$ cat src/rtl/piso_frame_tx.sv
// Framed parallel-in/serial-out transmitter: start bit, WIDTH data bits,
// optional even-parity bit and stop bit, each held CLKS_PER_BIT clocks.
module piso_frame_tx #(
  parameter int WIDTH        = 8,
  parameter int CLKS_PER_BIT = 4,
  parameter int MSB_FIRST    = 0,
  parameter int PARITY_EN    = 0
) (
  input  logic             clk,
  input  logic             rst,
  input  logic [WIDTH-1:0] in_data,
  input  logic             in_valid,
  output logic             in_ready,
  output logic             sout,
  output logic             busy,
  output logic             done
);

  localparam int CW = (CLKS_PER_BIT > 1) ? $clog2(CLKS_PER_BIT) : 1;
  localparam int BW = (WIDTH > 1) ? $clog2(WIDTH) : 1;
  localparam logic [CW-1:0] CYC_LAST = CW'(CLKS_PER_BIT - 1);
  localparam logic [BW-1:0] BIT_LAST = BW'(WIDTH - 1);

  typedef enum logic [2:0] {
    IDLE,
    START,
    DATA,
    PARITY,
    STOP
  } state_t;

  state_t           state_q, state_n;
  logic [CW-1:0]    cyc_q, cyc_n;
  logic [BW-1:0]    bit_q, bit_n;
  logic [WIDTH-1:0] data_q, data_n;
  logic             sout_n, busy_n, done_n;
  logic             bit_end;

  // Selects the idx-th data bit in transmission order.
  function automatic logic data_bit(input logic [WIDTH-1:0] d, input logic [BW-1:0] idx);
    logic [WIDTH-1:0] sh;
    if (MSB_FIRST != 0) begin
      sh = d << idx;
      return sh[WIDTH-1];
    end else begin
      sh = d >> idx;
      return sh[0];
    end
  endfunction

  assign in_ready = (state_q == IDLE);
  assign bit_end  = (cyc_q == CYC_LAST);

  always_ff @(posedge clk) begin
    if (rst) begin
      state_q <= IDLE;
      cyc_q   <= '0;
      bit_q   <= '0;
      data_q  <= '0;
      sout    <= 1'b1;
      busy    <= 1'b0;
      done    <= 1'b0;
    end else begin
      state_q <= state_n;
      cyc_q   <= cyc_n;
      bit_q   <= bit_n;
      data_q  <= data_n;
      sout    <= sout_n;
      busy    <= busy_n;
      done    <= done_n;
    end
  end

  // Outputs are computed as next-state values so each one changes on the
  // same edge that enters the state it belongs to.
  always_comb begin
    state_n = state_q;
    cyc_n   = bit_end ? '0 : cyc_q + 1'b1;
    bit_n   = bit_q;
    data_n  = data_q;
    sout_n  = sout;
    busy_n  = busy;
    done_n  = 1'b0;

    unique case (state_q)
      IDLE: begin
        cyc_n  = '0;
        bit_n  = '0;
        sout_n = 1'b1;
        busy_n = 1'b0;
        if (in_valid) begin
          data_n  = in_data;
          state_n = START;
          sout_n  = 1'b0;
          busy_n  = 1'b1;
        end
      end
      START: begin
        if (bit_end) begin
          state_n = DATA;
          sout_n  = data_bit(data_q, '0);
        end
      end
      DATA: begin
        if (bit_end) begin
          if (bit_q == BIT_LAST) begin
            if (PARITY_EN != 0) begin
              state_n = PARITY;
              sout_n  = ^data_q;
            end else begin
              state_n = STOP;
              sout_n  = 1'b1;
            end
          end else begin
            bit_n  = bit_q + 1'b1;
            sout_n = data_bit(data_q, bit_q + 1'b1);
          end
        end
      end
      PARITY: begin
        if (bit_end) begin
          state_n = STOP;
          sout_n  = 1'b1;
        end
      end
      STOP: begin
        if (bit_end) begin
          state_n = IDLE;
          sout_n  = 1'b1;
          busy_n  = 1'b0;
          done_n  = 1'b1;
        end
      end
      default: begin
        state_n = IDLE;
        sout_n  = 1'b1;
        busy_n  = 1'b0;
      end
    endcase
  end

endmodule
$ cat config.mk
export PLATFORM = ihp-sg13g2
export DESIGN_NAME = piso_frame_tx
export DESIGN_NICKNAME = d
export VERILOG_FILES = /design/src/rtl/piso_frame_tx.sv
export SDC_FILE = /design/constraint.sdc
export NUM_CORES = 1
export LEC_CHECK = 0
export ABC_AREA = 1
export BUFFER_PORTS_ARGS = -buffer_cell sg13g2_buf_2
export CAP_MARGIN = 0
export CORE_MARGIN = 17
export CORE_UTILIZATION = 40
export DETAILED_ROUTE_END_ITERATION = 10
export SYNTH_ARGS = -nofsm -noshare
export SYNTH_HDL_FRONTEND = slang
export SYNTH_SLANG_ARGS = --single-unit
$ cat constraint.sdc
create_clock -name clk -period 1.3 [get_ports clk]
set_clock_uncertainty 0.2 [all_clocks]
set_input_delay 0.26 -clock clk [delete_from_list [all_inputs] [get_ports clk]]
set_output_delay 0.26 -clock clk [all_outputs]
set_load 0.1 [all_outputs]
* Word-level counts from Yosys, hierarchy flattened
Cells that the tools add are included.
Widths: inputs -> output; s select.
** Cells by class
- Add/sub/neg operators :: 2
- Equality and inequality tests :: 14
- Shift-type cells :: 1
- Multiplexer cells :: 20
- Bitwise operators :: 2
- Reduce and logical (&&, ||, !) cells :: 11
** Operators with widths (count)
- $mux 3 :: 8
- $pmux 3 s5 :: 1
- $ne 2x2->1 const B :: 7
- $mux 1 :: 8
- $shr 8x3->1 :: 1
- $eq 3x2->1 const B :: 2
- $eq 3x3->1 const B :: 2
- $pmux 3 s2 :: 1
- $reduce_and 3->1 :: 2
- $reduce_and 6->1 :: 1
- $reduce_or 3->1 :: 2
- $pmux 1 s4 :: 1
- $reduce_and 2->1 :: 2
- $reduce_or 2->1 :: 2
- $add 3x1->3 const B :: 1
- $eq 3x1->1 const B :: 1
- $logic_not 3->1 :: 1
- $pmux 1 s3 :: 1
- $add 2x1->2 const B :: 1
- $eq 2x2->1 const B :: 1
- $ne 2x1->1 const B :: 1
- $not 1->1 :: 2
- $reduce_bool 2->1 :: 1
** Word-level totals
- Register bits after elaboration :: 19
- Bits of input ports :: 11

* Depth between registers and ports, before layout
Gate-level depths: netlist (run 1).
- Word-level depth :: 5
- Gate-level depth with buffers :: 10

* Worst setup path after synthesis (run 1)
OpenSTA, ideal clock, no wires.
- Path type :: register to register
- Start point :: register state_q[1]
- End point :: register data_q[7]
- Library setup time :: 122 ps
- Data arrival time :: 892 ps
- Data required time :: 978 ps
- Setup slack :: 86 ps
- Stages on the path, launching flop included :: 8
- Period minus slack after synthesis :: 1214 ps
- Cells stage by stage :: dfrbpq_1 nor2_2 nand2_2 inv_4 nand2_2 buf_8 o21ai_1 a21oi_1
** On the way
- Longest elaborated chain between the ends :: 2
** Ends and longest elaborated chain
- start: declaration :: RTL line 32 : state_t state_q, state_n;
- start signal: assignment :: RTL line 64 : state_q <= state_n;
- $logic_not 3->1
- named net in_ready :: RTL line 13 : output logic in_ready,
- $reduce_and 2->1 (no source line)
- end signal: assignment :: RTL line 67 : data_q <= data_n;
- end: declaration :: RTL line 35 : logic [WIDTH-1:0] data_q, data_n;
The timed path passes the listed nets, and every way through them passes these cells.
A chain may end at the register's enable or synchronous reset.

* Worst setup path after layout (run 1)
- Start point :: register state_q[0]
- End point :: output in_ready
** On the way
- Longest elaborated chain between the ends :: 1
** Ends and longest elaborated chain
- $logic_not 3->1 :: RTL line 51 : assign in_ready = (state_q == IDLE);
- end: declaration :: RTL line 13
No other way between the ends.

==> flow_summary.toml, run 1 <==
[setup_path]
crit_required_ns = 0.84
timing.setup.critical_path_class = "flop to primary output"
worstSetupStartpointType = "flop"
cp.arrival_ns = 0.75
cp_slowest_cell = "dfrbpq_1"
critPathCaptureType = "primary output"
path_cells = "nor2_2, nand2_2, inv_4, buf_8"
critPathMaxStageDelay_ns = 0.23
cp_max_fo = 4

[die]
tap_cells = 0
fp.dieW_um = 103
floorplan.io_pins = 15
dieArea_um2 = 10500
core_um2 = 4380
die_h_um = 103
initial_utilization_pct = 42.9
rows = 17

[clocking]
clockBufferDepth = 2
cts_sinks = 19
insertion_delay_ns = 0.19
clkSlewWorstSetupHoldPaths_ns = 0.06
cts_hold_buf = 0
cts_tree = "done"
cts_made_buffers = 5
htree_levels = 2
clockRootBuffer = "buf_2"

[drt]
postRouteAntennaNets = 0
routed_wl_mm = 3.00
drtIter0Drc = 62
dr.pass1.iters = 3
via_count = 897
drc = 0
wl_per_cell_um = 17.5
routed_via_density = 5.25

[sta]
rsz0062_at_grt = "no"
drv_fanout = 0
fmax_mhz = 824
hold_viol = 0
fin_crit_sh_pct = 93.3
tightest_slew_ns = 0.215
fin_crit_ns = 1.21
worst_slew_margin_rel_pct = 91.4
setup_tns_ns = 0
setup_violations = 0
slew_violations = 0

[grt]
antenna_found_initial = 0
metal3_usage_pct = 8.32
grt_max_degree = 9
busiest_layer = "Metal2"
grt_pass1_wl_mm = 5.24
overflow = 0
grtUsagemetal2_pct = 10.2
use_metal4_pct = 0
grtUsageTotal_pct = 4.58
first_global_vias = 970

[synth]
synthTopCellsByCount = "nand2_1 (24), dfrbpq_1 (19), a21oi_1 (17)"
netlist.area_leader.share_pct = 49.5
syn_area_um2 = 1880
synthTopCellsByArea = "dfrbpq_1 (50%), nand2_1 (9.3%), a21oi_1 (8.2%)"
synth_top_cell_by_area = "dfrbpq_1"
seq_area_frac_synth_pct = 49.5
synth-seq-cells = 19
yosys.cell_types.count = 20
syn_inst = 131
avgSynthCellArea_um2 = 14.3
ys_dominant_reg_cell = "dfrbpq_1"
yosysMostFrequentCell = "nand2_1"
ys_warn_count = 1

[cells_and_area]
insertedDiodeCount = 0
final_cells = 171
synthToLayoutAreaGrowth_pct = 16.8
nets = 183
drive_above_1_share_pct = 18.7

[placement]
dp.cells = 164
dpl.hpwl_mm = 2.36
io_buffers = 14
place.gp.congestion = 0.478

[power]
leakage_nw = 142
power.density_nw_per_um2 = 929
ir_worst_vdd_uv = 18700

[flow_run]
cap_viol_max_count = 0

[status]
status = "completed"

[min_path]
hold_path.class = "input pin to flop"
## state kept, by name, summed over array words and instances (netlist names)
signal   count
cyc_q        2
busy         1
data_q       8
done         1
sout         1
bit_q        3
state_q      3
## power by group
group / total, mW / switching (mW) / internal (mW)
clock: 0.201 / 0.122 / 0.0787
sequential: 1.09 / 0.0706 / 1.02
combinational: 0.746 / 0.493 / 0.253
total: 2.04 / 0.685 / 1.35
## layer usage
layer   part of all wire (%)  routed length (um)  up-vias
Metal1                     -                   -      500
Metal4                   1.4                  41        0
Metal5                     0                   0        -
Metal2                    48                1450      390
Metal3                    50                1510        7
## through the flow
stage	power, mW	area, um2	utilization, %	hold WS, ns	worst slack [ns]
after global placement	1.79	2120	48.4	0.0573	0.106
after detailed placement	1.80	2120	48.4	0.0628	0.0860
after global routing	2.19	2200	50.1	0.0249	0.0148
final	2.04	2200	50.1	0.0422	0.0870
after floorplan	1.68	2010	-	0.0440	0.0858
after CTS	2.02	2180	49.9	0.0341	0.0288
## path summary, 6_finish.rpt
check             slack, ns                     from  cells after the start                     end
setup / recovery       0.09  state_q[0]$_SDFFE_PP0P_                      4                in_ready
setup reg to reg       0.11  state_q[0]$_SDFFE_PP0P_                      7  data_q[7]$_SDFFE_PP0P_
hold reg to reg        0.07      cyc_q[0]$_SDFF_PP0_                      1     cyc_q[0]$_SDFF_PP0_
hold / removal         0.04                      rst                      2   bit_q[1]$_SDFFE_PP0P_
## area by class of cell
class,instances,area (um2)
Fill cell,275,2180
Clock inverter,1,5.44
Clock buffer,5,45.4
Timing Repair Buffer,19,189
Tie cell,19,138
Sequential cell,19,931
Inverter,19,116
Multi-Input combinational cell,89,771
## worst max-delay path: cells and delay by family, from the launching register on
kind	cells	cell delay, ns
flops	1	0.23
buf+inv	2	0.14
simple gates	2	0.19
## timing repair
action / 4_1_cts / 5_1_grt
pin swaps: 1 / 0
setup endpoints to repair: 1 / 2
setup buffers: 1 / 0
gates resized for setup: 1 / 2
## placed cells by master (no fill, tap or decap), drive strengths merged
master  count
nand2      29
nand3       9
nand2b      1
nor3        6
inv        20
a22oi       1
buf        24
a21oi      17
nor2b       3
nand3b      1
tiehi      19
dfrbpq     19
nor2       10
o21ai      12
## logic make-up after synthesis
family                 share of synthesized area [%]
AOI/OAI and AO/OA                               14.6
DFF                                             49.5
other                                          0.386
and+or+nand+nor                                 26.4
buffers and inverters                           9.07
No activity file was read; power rests on OpenSTA's default activity.
==> run 2, diff against run 1 <==
--- a/config.mk
+++ b/config.mk
@@ -8,9 +8,11 @@
 export ABC_AREA = 1
 export BUFFER_PORTS_ARGS = -buffer_cell sg13g2_buf_2
 export CAP_MARGIN = 0
-export CORE_MARGIN = 17
-export CORE_UTILIZATION = 40
+export CORE_AREA = 20 20 83 86
 export DETAILED_ROUTE_END_ITERATION = 10
+export DIE_AREA = 0 0 103 106
+export PLACE_DENSITY = 0.7
+export RECOVER_POWER = 50
 export SYNTH_ARGS = -nofsm -noshare
 export SYNTH_HDL_FRONTEND = slang
 export SYNTH_SLANG_ARGS = --single-unit
==> run 2 against run 1 <==
- power up 0.91%
- highest routed layer unchanged
- global-route usage down 0.21 points
- clock power about the same
- register-to-register slack about the same
- utilization is 8.9 points higher
- cell area grew 1.5%
- worst hold slack lost 0.0049 ns
- sequential cell count unchanged
==> flow_summary.toml, run 2 (synthesized netlist as in run 1, its figures left out) <==
[clocking]
cts_made_buffers = 5
cts_tree = "done"
htree_levels = 2
clkSlewWorstSetupHoldPaths_ns = 0.05
clockRootBuffer = "buf_2"
cts_sinks = 19
insertion_delay_ns = 0.19
clockBufferDepth = 2

[cells_and_area]
fill_cells = 221
largestRegisters = "data_q x8, bit_q x3, state_q x3"
largest_reg_flops = 8
largest_register = "data_q"
drive_above_1_share_pct = 18.9
synthToLayoutAreaGrowth_pct = 18.5
nets = 187
insertedDiodeCount = 0
design_area_um2 = 2230
layout.cells.most_common = "nand2_1"
layout_common_cells = "nand2_1 (24), tiehi (19), buf_2 (19)"

[power]
power.density_nw_per_um2 = 923
leakage_nw = 104
ir_worst_vdd_uv = 5530
power_mw = 2.06

[setup_path]
cp_max_fo = 4
crit_required_ns = 0.84
cp.arrival_ns = 0.74
critPathCaptureType = "primary output"
timing.setup.critical_path_class = "flop to primary output"
worstSetupStartpointType = "flop"

[grt]
antenna_found_initial = 0
grtUsageTotal_pct = 4.36
grt_max_degree = 9
overflow = 0
grt_pass1_wl_mm = 5.20
first_global_vias = 955

[die]
rows = 16
tap_cells = 0
initial_utilization_pct = 49.8
floorplan.io_pins = 15
dieArea_um2 = 10900
core_um2 = 3770
die_h_um = 106
fp.dieW_um = 103

[placement]
place.gp.congestion = 0.491
io_buffers = 14
dpl.hpwl_mm = 2.35
dpl-instance-area_um2 = 2130
pre_cts_ws_ns = 0.0744

[status]
status = "completed"

[drt]
drtIter0Drc = 68
wl_per_cell_um = 17.7
routed_wl_mm = 3.09
via_count = 908
routed_via_density = 5.19
dr.pass1.iters = 4
postRouteAntennaNets = 0
drc = 0

[flow_run]
cap_viol_max_count = 0

[sta]
fin_ws_ns = 0.0974
fmax_mhz = 832
hold_viol = 0
setup_tns_ns = 0
tightest_slew_ns = 0.421
drv_fanout = 0
fin_crit_ns = 1.20
setup_violations = 0
rsz0062_at_grt = "no"
fin_crit_sh_pct = 92.5
slew_violations = 0
worst_slew_margin_rel_pct = 83.2

[min_path]
hold_path.class = "input pin to flop"
[run 2: through the flow]
step	instances	hold slack, ns	util, %
2_1_floorplan	149	0.0440	-
3_3_place_gp	166	0.0586	56.4
3_5_place_dp	166	0.0657	56.4
4_1_cts	173	0.0238	58.1
5_1_grt	175	0.0345	59.0
6_report	175	0.0373	59.0
[run 2: area by class of cell]
type	instances	area (um2)	share of cell area, %
flip-flops and latches	19	933	41.9
multi-input cells	89	782	35.1
repair buffers	23	209	9.36
tie cells	19	138	6.19
inverters	19	116	5.21
clock buffers	5	45.4	2.04
clock inverters	1	5.44	0.244
[run 2: worst paths after layout]
check                           slack, ns  cells after the start               endpoint                     from
worst min register to register       0.08                      1    cyc_q[0]$_SDFF_PP0_      cyc_q[0]$_SDFF_PP0_
worst max register to register        0.1                      8  bit_q[0]$_SDFFE_PP0P_  state_q[1]$_SDFFE_PP0P_
worst min-delay path                 0.04                      2      busy$_SDFFE_PP0P_                      rst
worst max-delay path                  0.1                      4               in_ready  state_q[0]$_SDFFE_PP0P_
[run 2: critical path, cell delays in order (launching register included)]
cell and delay, ns:
dfrbpq_1 0.22, nor2_2 0.10, nand2_2 0.09, inv_4 0.04, buf_8 0.10
[run 2: repair_timing]
item                                   in CTS  in global routing
gates cloned                                0                  0
pin swaps                                   1                  1
setup endpoints to repair                   1                  3
setup buffers                               1                  2
endpoints found under the hold margin       0                  0
resized for setup                           1                  4
hold buffers                                0                  0
[run 2: per-layer routing]
metal	wire length, um	GRT usage (%)
Metal2	1620	10.5
Metal3	1380	7.34
Metal4	85	0.0460
Metal5	0	0
[run 2: where the power goes]
part | internal [mW] | switching [mW]
sequential | 1.02 | 0.0679
combinational | 0.260 | 0.507
clock | 0.0786 | 0.121
==> run 3, diff against run 2 <==
--- a/config.mk
+++ b/config.mk
@@ -13,6 +13,7 @@
 export DIE_AREA = 0 0 103 106
 export PLACE_DENSITY = 0.7
 export RECOVER_POWER = 50
+export SETUP_SLACK_MARGIN = 0.5
 export SYNTH_ARGS = -nofsm -noshare
 export SYNTH_HDL_FRONTEND = slang
 export SYNTH_SLANG_ARGS = --single-unit
==> constraint.sdc (replaced) <==
create_clock -name clk -period 1.41 [get_ports clk]
set_clock_uncertainty 0.2 [all_clocks]
set_input_delay 0.282 -clock clk [delete_from_list [all_inputs] [get_ports clk]]
set_output_delay 0.282 -clock clk [all_outputs]
set_load 0.1 [all_outputs]
==> run 3 against run 2 <==
- critical path depth increased by 5
- non-clock buffer count increased by 29
- sequential power decreased by 6%
- routed wire length increased by 32%
- first-iteration DRC count increased by 32%
- clock power increased by 4%
- register-to-register slack improved by 0.04 ns
- global-route usage increased by 0.83 points
- sequential cell count unchanged
==> flow_summary.toml, run 3 (synthesized netlist as in run 1, its figures left out) <==
[die]
tap_cells = 0
dieArea_um2 = 10900
initial_utilization_pct = 49.8
floorplan.io_pins = 15
die_h_um = 106
fp.dieW_um = 103
rows = 16
core_um2 = 3770

[drt]
routed_via_density = 5.33
drt-metal2-wl_mm = 2.19
routed_wl_mm = 4.06
drtIter0Drc = 90
via_count = 1097
wl_per_cell_um = 19.7
wl_metal4_um = 258
drc = 0
dr.pass1.iters = 4
postRouteAntennaNets = 0
dr_wl_metal3_mm = 1.62

[min_path]
worstHoldStart = "cyc_q[0]$_SDFF_PP0_"
min_to = "cyc_q[0]$_SDFF_PP0_"
hold_depth = 1
hold_path.class = "flop to flop"

[placement]
dpl.hpwl_mm = 2.55
io_buffers = 14
place.gp.congestion = 0.493
pre_cts_ws_ns = 0.175

[status]
status = "completed"

[setup_path]
r2r_end = "data_q[3]$_SDFFE_PP0P_"
critPathCaptureType = "flop"
cp.arrival_ns = 1.15
cp_max_fo = 6
reg2reg_slack_ns = 0.14
worstSetupStartpointType = "flop"
reg2reg_from = "state_q[0]$_SDFFE_PP0P_"
timing.critical_path.from = "state_q[0]$_SDFFE_PP0P_"
crit_required_ns = 1.29
reg2regPathDepth = 9
timing.setup.critical_path_class = "flop to flop"

[clocking]
clkSlewWorstSetupHoldPaths_ns = 0.05
clockBufferDepth = 2
cts_sinks = 19
htree_levels = 2
cts_made_buffers = 5
cts_tree = "done"
clockRootBuffer = "buf_2"
insertion_delay_ns = 0.20

[cells_and_area]
regArea_um2 = 936
fin_util_pct = 73.3
layout_common_cells = "buf_1 (28), buf_2 (21), tiehi (19)"
nets = 216
largest_register = "data_q"
synthToLayoutAreaGrowth_pct = 47.1
fill_cells = 174
drive_above_1_share_pct = 30.1
largestRegisters = "data_q x8, bit_q x3, state_q x3"
insertedDiodeCount = 0
multiInputGateArea_um2 = 840
layout.cells.most_common = "buf_1"
largest_reg_flops = 8

[power]
ir_worst_vdd_uv = 6620
leakage_nw = 84.7
power.density_nw_per_um2 = 885

[sta]
fin_crit_sh_pct = 90.2
rsz0062_at_grt = "yes"
fin_ws_ns = 0.139
drv_fanout = 0
setup_tns_ns = 0
fin_crit_ns = 1.27
worst_slew_margin_rel_pct = 83.3
slew_violations = 0
tightest_slew_ns = 0.420
hold_viol = 0
setup_violations = 0
fmax_mhz = 786

[grt]
first_global_vias = 1048
grt_max_degree = 9
grt_pass1_wl_mm = 6.03
overflow = 0
grtUsageTotal_pct = 5.19
antenna_found_initial = 0

[flow_run]
cap_viol_max_count = 0
-- run 3: cell count changes in the layout (fill, tap and decap cells not counted), sizes merged --
cell / delta
buf: +31
-- run 3: layout make-up --
| class | count | share of cell area (%) |
|---|---|---|
| clock inverter | 1 | 0.197 |
| tie | 19 | 4.99 |
| multi-input combinational | 89 | 30.4 |
| sequential | 19 | 33.9 |
| clock buffer | 7 | 2.17 |
| timing repair buffer | 52 | 23.4 |
| inverter | 19 | 4.99 |
-- run 3: worst max-delay path: stages, from the launching register on --
cell      delay (ns)
dfrbpq_1        0.20
nor2_2          0.07
nand2_1         0.16
inv_8           0.05
buf_8           0.07
nand2_2         0.08
buf_2           0.10
buf_8           0.08
o21ai_1         0.09
a21oi_1         0.05
-- run 3: routing by layer --
metal	global-route usage [%]	part of all wire (%)	vias to the layer above
Metal5	0	0	-
Metal1	-	-	566
Metal2	14.7	54	485
Metal4	0	6.3	0
Metal3	7.24	40	46
-- run 3: how the worst max path moves through the flow --
stage	slack (ns)	cells after the start	end
6_report	0.14	9	data_q[3]$_SDFFE_PP0P_
5_1_grt	0.08	9	data_q[4]$_SDFFE_PP0P_
4_1_cts	0.21	4	in_ready
3_5_place_dp	0.18	7	data_q[2]$_SDFFE_PP0P_
3_3_place_gp	0.24	7	data_q[5]$_SDFFE_PP0P_
2_1_floorplan	0.24	7	data_q[7]$_SDFFE_PP0P_
-- run 3: metrics by stage --
stage / power [mW] / hold WS [ns] / area (um2) / instances
final: 2.45 / 0.0790 / 2770 / 206
after global routing: 2.57 / 0.0566 / 2770 / 206
after CTS: 2.31 / 0.0555 / 2670 / 198
after detailed placement: 1.71 / 0.0737 / 2140 / 164
after global placement: 1.69 / 0.0575 / 2140 / 164
after floorplan: 1.58 / 0.0440 / 2040 / 149
-- run 3: report_power, final --
part	internal [mW]	total [mW]	switching (mW)
logic	0.597	1.22	0.624
clock network	0.0884	0.208	0.119
registers	0.945	1.02	0.0742
-- run 3: timing repair --
item / in CTS / in global routing
gates resized for setup: 37 / 16
cloned: 0 / 0
pin swaps: 10 / 10
endpoints found under the hold margin: 0 / 0
setup buffers: 26 / 8
setup endpoints to repair: 22 / 23
hold buffers: 0 / 0
